$ cat src/rtl/ps2_pkg.sv
// Shared constants, FSM state type and the ASCII -> PS/2 set-2 scan code map.
//   PS2_BREAK      : break prefix byte sent between make codes
//   PS2_FRAME_BITS : start + 8 data + parity + stop
//   ascii_to_scan  : {ok, code}; ok=0 for characters without a scan code
package ps2_pkg;

    localparam logic [7:0]  PS2_BREAK      = 8'hF0;
    localparam int unsigned PS2_FRAME_BITS = 11;

    typedef enum logic [1:0] {
        ST_IDLE,
        ST_FRAME,
        ST_GAP
    } ps2_state_e;

    typedef struct packed {
        logic       ok;
        logic [7:0] code;
    } scan_t;

    // Exact inverse of the receiver's scan code -> ASCII table.
    function automatic scan_t ascii_to_scan(input logic [7:0] ascii);
        scan_t r;
        r.ok   = 1'b1;
        r.code = 8'h00;
        case (ascii)
            8'h30: r.code = 8'h45;  8'h31: r.code = 8'h16;  8'h32: r.code = 8'h1E;  8'h33: r.code = 8'h26;
            8'h34: r.code = 8'h25;  8'h35: r.code = 8'h2E;  8'h36: r.code = 8'h36;  8'h37: r.code = 8'h3D;
            8'h38: r.code = 8'h3E;  8'h39: r.code = 8'h46;
            8'h61: r.code = 8'h1C;  8'h62: r.code = 8'h32;  8'h63: r.code = 8'h21;  8'h64: r.code = 8'h23;
            8'h65: r.code = 8'h24;  8'h66: r.code = 8'h2B;  8'h67: r.code = 8'h34;  8'h68: r.code = 8'h33;
            8'h69: r.code = 8'h43;  8'h6A: r.code = 8'h3B;  8'h6B: r.code = 8'h42;  8'h6C: r.code = 8'h4B;
            8'h6D: r.code = 8'h3A;  8'h6E: r.code = 8'h31;  8'h6F: r.code = 8'h44;  8'h70: r.code = 8'h4D;
            8'h71: r.code = 8'h15;  8'h72: r.code = 8'h2D;  8'h73: r.code = 8'h1B;  8'h74: r.code = 8'h2C;
            8'h75: r.code = 8'h3C;  8'h76: r.code = 8'h2A;  8'h77: r.code = 8'h1D;  8'h78: r.code = 8'h22;
            8'h79: r.code = 8'h35;  8'h7A: r.code = 8'h1A;
            8'h20: r.code = 8'h29;  8'h2D: r.code = 8'h4E;  8'h3D: r.code = 8'h55;  8'h5B: r.code = 8'h54;
            8'h5D: r.code = 8'h5B;  8'h5C: r.code = 8'h5D;  8'h3B: r.code = 8'h4C;  8'h27: r.code = 8'h52;
            8'h2C: r.code = 8'h41;  8'h2E: r.code = 8'h49;  8'h2F: r.code = 8'h4A;  8'h60: r.code = 8'h0E;
            default: r.ok = 1'b0;
        endcase
        return r;
    endfunction

endpackage

$ cat src/rtl/ps2_key_sender_frame_tx.sv
// Single PS/2 frame serializer: start bit, 8 data bits LSB first, odd parity, stop.
//   clk, rst  : system clock, synchronous active-high reset
//   start     : load byte_in and begin a frame (ignored while a frame is active)
//   byte_in   : byte to serialize
//   ps2_clk   : registered PS/2 clock, idle high
//   ps2_data  : registered PS/2 data, idle high
//   done_c    : high in the last cycle of the stop bit's low half
module ps2_frame_tx
    import ps2_pkg::*;
#(
    parameter int unsigned CLK_DIV = 4
) (
    input  logic       clk,
    input  logic       rst,
    input  logic       start,
    input  logic [7:0] byte_in,
    output logic       ps2_clk,
    output logic       ps2_data,
    output logic       done_c
);

    localparam int unsigned CW = (CLK_DIV > 1) ? $clog2(CLK_DIV) : 1;
    localparam int unsigned BW = $clog2(PS2_FRAME_BITS);
    localparam int unsigned SW = PS2_FRAME_BITS - 1;

    logic          active;
    logic          low_phase;
    logic [CW-1:0] half_cnt;
    logic [BW-1:0] bit_idx;
    logic [SW-1:0] bits_q;   // bits still to send after the start bit: {stop, parity, data}
    logic          half_end;

    assign half_end = (half_cnt == CW'(CLK_DIV - 1));
    assign done_c   = active && low_phase && half_end && (bit_idx == BW'(PS2_FRAME_BITS - 1));

    // Each bit: CLK_DIV cycles clock high with data set up, then CLK_DIV cycles clock low.
    always_ff @(posedge clk) begin
        if (rst) begin
            active    <= 1'b0;
            low_phase <= 1'b0;
            half_cnt  <= '0;
            bit_idx   <= '0;
            bits_q    <= '1;
            ps2_clk   <= 1'b1;
            ps2_data  <= 1'b1;
        end else if (start && !active) begin
            active    <= 1'b1;
            low_phase <= 1'b0;
            half_cnt  <= '0;
            bit_idx   <= '0;
            bits_q    <= {1'b1, ~^byte_in, byte_in};
            ps2_clk   <= 1'b1;
            ps2_data  <= 1'b0;
        end else if (active) begin
            if (half_end) begin
                half_cnt <= '0;
                if (!low_phase) begin
                    low_phase <= 1'b1;
                    ps2_clk   <= 1'b0;
                end else if (bit_idx == BW'(PS2_FRAME_BITS - 1)) begin
                    active    <= 1'b0;
                    low_phase <= 1'b0;
                    ps2_clk   <= 1'b1;
                    ps2_data  <= 1'b1;
                end else begin
                    low_phase <= 1'b0;
                    bit_idx   <= bit_idx + BW'(1);
                    ps2_clk   <= 1'b1;
                    ps2_data  <= bits_q[0];
                    bits_q    <= {1'b1, bits_q[SW-1:1]};
                end
            end else begin
                half_cnt <= half_cnt + CW'(1);
            end
        end
    end

endmodule

$ cat src/rtl/ps2_key_sender.sv
// PS/2 keyboard emulator: one ASCII character per valid/ready handshake becomes
// make, F0, make frames, each followed by an idle gap.
//   clk, rst  : system clock, synchronous active-high reset
//   ascii     : character, sampled on accept (valid && ready)
//   valid     : request
//   ready     : high only in IDLE
//   busy      : high from the cycle after accept until the final gap ends
//   err       : one-cycle pulse when the accepted character has no scan code
//   ps2_clk   : PS/2 clock, idle high
//   ps2_data  : PS/2 data, idle high
module ps2_key_sender
    import ps2_pkg::*;
#(
    parameter int unsigned CLK_DIV    = 4,
    parameter int unsigned GAP_CYCLES = 16
) (
    input  logic       clk,
    input  logic       rst,
    input  logic [7:0] ascii,
    input  logic       valid,
    output logic       ready,
    output logic       busy,
    output logic       err,
    output logic       ps2_clk,
    output logic       ps2_data
);

    localparam int unsigned GW = (GAP_CYCLES > 1) ? $clog2(GAP_CYCLES) : 1;
    // The IDLE cycle that raises ready is itself the last idle-line cycle of the final gap.
    localparam int unsigned GAP_LAST_MID = GAP_CYCLES - 1;
    localparam int unsigned GAP_LAST_END = (GAP_CYCLES > 1) ? GAP_CYCLES - 2 : 0;

    ps2_state_e    state;
    logic [1:0]    frame_idx;
    logic [GW-1:0] gap_cnt;
    logic [7:0]    scan_q;

    scan_t         lookup_c;
    logic          gap_last_c;
    logic          tx_start_c;
    logic [7:0]    tx_byte_c;
    logic          tx_done_c;

    // Frame start and byte selection: first frame straight from the lookup, later ones from the latch.
    always_comb begin
        lookup_c   = ascii_to_scan(ascii);
        gap_last_c = (frame_idx == 2'd2) ? (gap_cnt == GW'(GAP_LAST_END))
                                         : (gap_cnt == GW'(GAP_LAST_MID));
        tx_start_c = 1'b0;
        tx_byte_c  = scan_q;
        if (state == ST_IDLE && valid && lookup_c.ok) begin
            tx_start_c = 1'b1;
            tx_byte_c  = lookup_c.code;
        end else if (state == ST_GAP && gap_last_c && frame_idx != 2'd2) begin
            tx_start_c = 1'b1;
            tx_byte_c  = (frame_idx == 2'd0) ? PS2_BREAK : scan_q;
        end
    end

    // Keystroke sequencer: three frames separated by gaps.
    always_ff @(posedge clk) begin
        if (rst) begin
            state     <= ST_IDLE;
            frame_idx <= 2'd0;
            gap_cnt   <= '0;
            scan_q    <= 8'h00;
            ready     <= 1'b1;
            busy      <= 1'b0;
            err       <= 1'b0;
        end else begin
            err <= 1'b0;
            case (state)
                ST_IDLE: begin
                    if (valid) begin
                        if (lookup_c.ok) begin
                            scan_q    <= lookup_c.code;
                            frame_idx <= 2'd0;
                            state     <= ST_FRAME;
                            ready     <= 1'b0;
                            busy      <= 1'b1;
                        end else begin
                            err <= 1'b1;
                        end
                    end
                end
                ST_FRAME: begin
                    if (tx_done_c) begin
                        gap_cnt <= '0;
                        if (frame_idx == 2'd2 && GAP_CYCLES == 1) begin
                            state <= ST_IDLE;
                            ready <= 1'b1;
                            busy  <= 1'b0;
                        end else begin
                            state <= ST_GAP;
                        end
                    end
                end
                ST_GAP: begin
                    if (gap_last_c) begin
                        gap_cnt <= '0;
                        if (frame_idx == 2'd2) begin
                            state <= ST_IDLE;
                            ready <= 1'b1;
                            busy  <= 1'b0;
                        end else begin
                            state     <= ST_FRAME;
                            frame_idx <= frame_idx + 2'd1;
                        end
                    end else begin
                        gap_cnt <= gap_cnt + GW'(1);
                    end
                end
                default: state <= ST_IDLE;
            endcase
        end
    end

    ps2_frame_tx #(
        .CLK_DIV (CLK_DIV)
    ) u_frame_tx (
        .clk      (clk),
        .rst      (rst),
        .start    (tx_start_c),
        .byte_in  (tx_byte_c),
        .ps2_clk  (ps2_clk),
        .ps2_data (ps2_data),
        .done_c   (tx_done_c)
    );

endmodule

$ cat config.mk
export PLATFORM = ihp-sg13g2
export DESIGN_NAME = ps2_key_sender
export DESIGN_NICKNAME = d
export VERILOG_FILES = /design/src/rtl/ps2_pkg.sv /design/src/rtl/ps2_key_sender_frame_tx.sv /design/src/rtl/ps2_key_sender.sv
export SDC_FILE = /design/constraint.sdc
export NUM_CORES = 1
export LEC_CHECK = 0
export ABC_CLOCK_PERIOD_IN_PS = 2700
export BUFFER_PORTS_ARGS = -buffer_cell sg13g2_buf_2
export CAP_MARGIN = 15
export CORE_MARGIN = 25
export CORE_UTILIZATION = 57
export CTS_CLUSTER_DIAMETER = 30
export CTS_CLUSTER_SIZE = 8
export DETAILED_ROUTE_END_ITERATION = 16
export GPL_TIMING_DRIVEN = 0
export PLACE_DENSITY = 0.76
export SLEW_MARGIN = 10
export SYNTH_ARGS = -nofsm -noshare
export SYNTH_HDL_FRONTEND = slang
export SYNTH_HIERARCHICAL = 1
export SYNTH_SLANG_ARGS = --single-unit
$ cat constraint.sdc
create_clock -name clk -period 2.7 [get_ports clk]
set_clock_uncertainty 0.2 [all_clocks]
set_input_delay 0.54 -clock clk [delete_from_list [all_inputs] [get_ports clk]]
set_output_delay 0.54 -clock clk [all_outputs]
set_load 0.02 [all_outputs]
==> results.json, run 1 <==
{
  "status": "finished clean",
  "first_global_vias": 3459,
  "synth_area_leaders": "dfrbpq_1 (31%), o21ai_1 (6.0%), a21oi_1 (5.3%), nor2_1 (5.3%), nor2b_1 (4.1%)",
  "detail_route.iter0.violations": 482,
  "cts_root_buf": "buf_4",
  "num_vias": 3680,
  "p_sw_share_pct": 22.2,
  "insertedDiodeCount": 0,
  "worstHoldStart": "scan_q[6]",
  "fp.dieH_um": 151,
  "cp.required_ps": 2600,
  "design_area_mm2": 0.00696,
  "cts_tree": "built",
  "nNetsFinal": 564,
  "cts_hold_buf": 0,
  "synth.most_common_cell": "nor2_1",
  "via_per_inst": 6.64,
  "leakagePower_nw": 216,
  "core_area_mm2": 0.00981,
  "cp-start-kind": "input pin",
  "io_buffer_count": 14,
  "fp-row-count": 26,
  "yosys_warnings": 4,
  "wl_per_cell_um": 23.7,
  "die-area_mm2": 0.0227,
  "grt_pass1_wl_mm": 21.2,
  "netSwitchingPower_mw": 0.282,
  "start_util_pct": 58.9,
  "synth_top_area_share_pct": 31.4,
  "maxSlewViolCount": 0,
  "route.detailed.drc": 0,
  "die_w_um": 151,
  "synth-main-ff-cell": "dfrbpq_1",
  "yosysTopAreaCell": "dfrbpq_1",
  "antenna_found_initial": 0,
  "placed_cell_area_mm2": 0.00637,
  "comb_power_share_pct": 21.3,
  "cts_max_level": 3,
  "finalSetupTns_ps": 0,
  "synth_seq_cells": 37,
  "taps": 0,
  "clk_latency_ps": 220,
  "layout-drive-gt1-share_pct": 16.1,
  "numCtsBuffers": 9,
  "synth_common_cells": "nor2_1 (42), o21ai_1 (38), dfrbpq_1 (37)",
  "reg2reg_from": "state[1]",
  "syn_avg_cell_area_um2": 13.2,
  "crit_arrival_ps": 2520,
  "cts_max_path_buffers": 2,
  "dp_hpwl_mm": 9.84,
  "overflow": 0,
  "cap_violations": 0,
  "path_clk_slew_ps": 40,
  "grt_max_degree": 9,
  "seq_area_frac_synth_pct": 31.4,
  "gp_congestion": 0.474,
  "min_period_over_period_pct": 97.0,
  "clock-sinks": 37,
  "path_class": "input pin to flop",
  "relSlewSlack_pct": 87.0,
  "syn_inst": 438,
  "hold_viol": 0,
  "final-setup-viol-count": 0,
  "startpoint": "ascii[6]",
  "p_int_mw": 0.989,
  "p_clk_share_pct": 19.8,
  "ios": 16,
  "worstMarginPinSlew_ps": 327,
  "power.density_mw_per_mm2": 183,
  "crit_path_end_kind": "flop",
  "period_needed_ps": 2620,
  "irDropWorstVdd_mv": 1.47,
  "stdcell_count": 554,
  "fanout_violations": 0,
  "ys_types": 34,
  "synth_area_mm2": 0.00578,
  "critPathMaxFanout": 8,
  "grt_usage_pct": 8.20,
  "firstDrtPassIters": 5,
  "wirelength_mm": 13.1,
  "postRouteAntennaNets": 0,
  "fillers": 486,
  "area.growth.synth_to_final_pct": 20.5,
  "power_frac_seq_pct": 58.9,
  "timing.fmax_mhz": 382,
  "dp.cells": 517,
  "hp-class": "flop to flop"
}
==> cells by family after synthesis <==
logic type / synth area share [%]
and+or+nand+nor: 34.0
other: 0.251
buffers and inverters: 6.98
xor gates and xnor gates: 4.52
DFF: 31.4
AOI/OAI and AO/OA: 20.0
muxes: 2.83
==> power by group through the flow <==
stage	Sequential, mW	Clock (mW)	Combinational [mW]
CTS	0.749	0.260	0.248
global route	0.750	0.284	0.295
global placement	0.757	0	0.216
detailed placement	0.758	0	0.231
floorplan	0.759	0	0.164
finish	0.749	0.252	0.271
==> layer usage <==
| layer | track usage [%] | wire, um | vias up |
|---|---|---|---|
| Metal1 | - | - | 1776 |
| Metal2 | 22.8 | 6490 | 1637 |
| Metal3 | 10.9 | 5150 | 265 |
| Metal4 | 0.558 | 1480 | 2 |
| Metal5 | 0 | 7 | - |
==> registers in the layout, summed over array words and instances, names as in the netlist, 2 cells and up <==
register             flops
state                    2
u_frame_tx/bits_q        9
scan_q                   7
frame_idx                2
u_frame_tx/half_cnt      2
gap_cnt                  4
u_frame_tx/bit_idx       4
==> worst max-delay path, stage by stage <==
cell and delay [ps]:
buf_2 80, buf_2 100, buf_1 170, nor2b_1 60, a22oi_1 110, nor3_2 60, a221oi_1 130, buf_2 140
buf_8 80, nand4_1 150, buf_4 140, a221oi_1 180, nand2b_2 150, xor2_1 130, xnor2_1 120, xnor2_1 120
a21oi_1 70
==> placed cells by master, fill, tap and decap left out, drive strengths merged, types with 3 or more instances in the layout <==
cell type / synthesis / final
o21ai: 38 / 38
and3: 4 / 4
a21oi: 36 / 36
nor2b: 27 / 27
tiehi: 2 / 37
a21o: 16 / 16
and2: 18 / 18
dfrbpq: 37 / 37
nand2b: 15 / 15
xnor2: 13 / 13
or2: 3 / 3
and4: 6 / 6
xor2: 5 / 5
mux2: 9 / 9
inv: 12 / 15
nor2: 44 / 44
buf: 31 / 109
nand3: 19 / 19
nand2: 29 / 29
a221oi: 9 / 9
nor3: 23 / 23
nor4: 11 / 11
a22oi: 13 / 13
nand4: 14 / 14
==> repair_timing <==
item | in CTS | in global routing
pin swaps | 9 | 15
gates resized for setup | 35 | 27
gates cloned | 0 | 0
endpoints found under the setup margin | 17 | 15
setup buffers | 20 | 12
==> layout make-up <==
type	instances	area [um^2]	area share, %
inverter	12	68.9	0.991
tie	37	269	3.86
clock inverter	3	16.3	0.235
timing repair buffer	71	729	10.5
buffer	29	316	4.54
multi-input combinational	356	3620	52.0
sequential	37	1810	26.0
clock buffer	9	131	1.88
==> final timing paths <==
kind / cells after the start / slack (ps) / end
worst max-delay path: 17 / 80 / u_frame_tx/bits_q[8]
worst min-delay path: 2 / 110 / scan_q[6]
worst max register to register: 13 / 520 / u_frame_tx/bits_q[8]
worst min register to register: 2 / 110 / scan_q[6]
==> per-stage QoR <==
| stage | power (mW) | utilization (%) | setup WS (ps) | hold slack [ps] |
|---|---|---|---|---|
| 2_1_floorplan | 0.923 | - | 238 | 77.8 |
| 3_3_place_gp | 0.973 | 62.7 | -211 | 89.3 |
| 3_5_place_dp | 0.989 | 65.0 | -899 | 88.8 |
| 4_1_cts | 1.26 | 69.0 | 46.0 | 107 |
| 5_1_grt | 1.33 | 70.9 | -33.6 | 122 |
| 6_report | 1.27 | 70.9 | 81.7 | 106 |
Note: power is estimated with default switching activity, not from simulation.
==> run 2, diff against run 1 <==
--- a/config.mk
+++ b/config.mk
@@ -15,6 +15,7 @@
 export DETAILED_ROUTE_END_ITERATION = 16
 export GPL_TIMING_DRIVEN = 0
 export PLACE_DENSITY = 0.76
+export REMOVE_ABC_BUFFERS = 1
 export SLEW_MARGIN = 10
 export SYNTH_ARGS = -nofsm -noshare
 export SYNTH_HDL_FRONTEND = slang
==> results.json, run 2 (synthesis results as in run 1) <==
{
  "grt_pass1_wl_mm": 19.7,
  "crit_arrival_ps": 2540,
  "cap_violations": 0,
  "clk_latency_ps": 230,
  "clock-sinks": 37,
  "relSlewSlack_pct": 89.2,
  "path_class": "input pin to flop",
  "critPathTopFamily": "compound AO/OA/AOI/OAI gates",
  "cts_root_buf": "buf_4",
  "status": "finished clean",
  "num_vias": 3426,
  "layout.cells.most_common_list": "buf_1 (44), nor2_1 (40), o21ai_1 (38)",
  "grt_usage_pct": 7.57,
  "postRouteAntennaNets": 0,
  "critPathBufInv": 6,
  "maxSlewViolCount": 0,
  "rrSetupSlack_ps": 590,
  "cts_max_path_buffers": 2,
  "die_w_um": 151,
  "cts_tree": "built",
  "numCtsBuffers": 9,
  "final-setup-viol-count": 0,
  "min_period_over_period_pct": 97.2,
  "io_buffer_count": 15,
  "crit_slowest_cell": "a221oi_1",
  "nNetsFinal": 545,
  "biggestRegsByFlops": "u_frame_tx/bits_q: 9 flops, scan_q: 7 flops",
  "insertedDiodeCount": 0,
  "leakagePower_nw": 228,
  "fanout_violations": 0,
  "route.detailed.drc": 0,
  "wirelength_mm": 12.0,
  "critPathMaxFanout": 8,
  "slowest_delay_ps": 250,
  "dp_hpwl_mm": 9.03,
  "cts_max_level": 3,
  "taps": 0,
  "multi_input_area_mm2": 0.00359,
  "period_needed_ps": 2620,
  "fp.dieH_um": 151,
  "overflow": 0,
  "area.growth.synth_to_final_pct": 15.2,
  "worstMarginPinSlew_ps": 270,
  "hold_viol": 0,
  "start_util_pct": 58.9,
  "antenna_found_initial": 0,
  "crit_path_end_kind": "flop",
  "die-area_mm2": 0.0227,
  "core_area_mm2": 0.00981,
  "irDropWorstVdd_mv": 1.74,
  "path_clk_slew_ps": 40,
  "gp_congestion": 0.495,
  "cts_hold_buf": 0,
  "cp-start-kind": "input pin",
  "timing.fmax_mhz": 381,
  "cp.required_ps": 2610,
  "fp-row-count": 26,
  "utilization_pct": 67.8,
  "via_per_inst": 6.40,
  "power.density_mw_per_mm2": 188,
  "largest_register_ffs": 9,
  "detail_route.iter0.violations": 307,
  "hp-class": "flop to flop",
  "layout-drive-gt1-share_pct": 12.7,
  "ios": 16,
  "fillers": 513,
  "grt_max_degree": 9,
  "power_mw": 1.25,
  "wl_per_cell_um": 22.5,
  "finalSetupTns_ps": 0,
  "first_global_vias": 3345,
  "worstPathCellList": "buf_2 -> buf_8 -> nor2b_2 -> buf_8 -> buf_8 -> a21oi_2 -> o21ai_1 -> a221oi_1 -> nand4_1 -> buf_2 -> buf_1 -> a221oi_1 -> and2_2 -> xnor2_1 -> xnor2_1 -> xnor2_1 -> a21oi_1",
  "regArea_mm2": 0.00181,
  "firstDrtPassIters": 5,
  "rsz0062_at_grt": "true",
  "final_common_cell": "buf_1",
  "largest-register": "u_frame_tx/bits_q"
}
run 2: metrics by stage:
step,instances,instance area [um^2],setup slack [ps],hold slack (ps)
finish,535,6660,76.2,104
floorplan,442,5690,-321,76.2
CTS,524,6450,1.76,102
detailed placement,496,6110,-1100,90.5
global route,535,6660,-45.8,119
global placement,457,5830,-1100,83.8
run 2: final cells by class:
cell class                      instances  share of cell area (%)
Timing Repair Buffer                   81                    11.5
Clock inverter                          3                   0.245
Tie cell                               37                    4.03
Sequential cell                        37                    27.2
Multi-Input combinational cell        356                    54.0
Inverter                               12                    1.04
Clock buffer                            9                    1.96
run 2: what timing repair did:
action | 4_1_cts | 5_1_grt
setup buffers | 17 | 14
pin swaps | 4 | 11
setup endpoints to repair | 23 | 17
resized for setup | 24 | 28
gates cloned | 0 | 0
run 2: power by group:
group / switching, mW / internal, mW / total [mW]
Clock: 0.127 / 0.125 / 0.253
Sequential: 0.00707 / 0.742 / 0.749
Combinational: 0.142 / 0.107 / 0.249
run 2: layer usage:
layer | track usage, % | routed length, um | vias to the layer above
Metal1 | - | - | 1734
Metal2 | 18.7 | 5930 | 1545
Metal3 | 12.2 | 5500 | 142
Metal4 | 0.206 | 589 | 5
Metal5 | 0 | 32 | -
run 2: path summary, 6_finish.rpt:
path | from | to | depth (start not counted)
max | ascii[6] | u_frame_tx/bits_q[8] | 17
min | scan_q[6] | scan_q[6] | 2
min reg2reg | scan_q[6] | scan_q[6] | 2
max reg2reg | frame_idx[1] | u_frame_tx/bits_q[5] | 11
run 2: worst register-to-register path: cells and delay by family, from the launching register on:
kind | cells | stage delay [ps]
DFF | 1 | 210
muxes | 1 | 160
buffers and inverters | 2 | 210
AOI/OAI and AO/OA | 3 | 360
and+or+nand+nor | 4 | 720
xor gates and xnor gates | 1 | 110
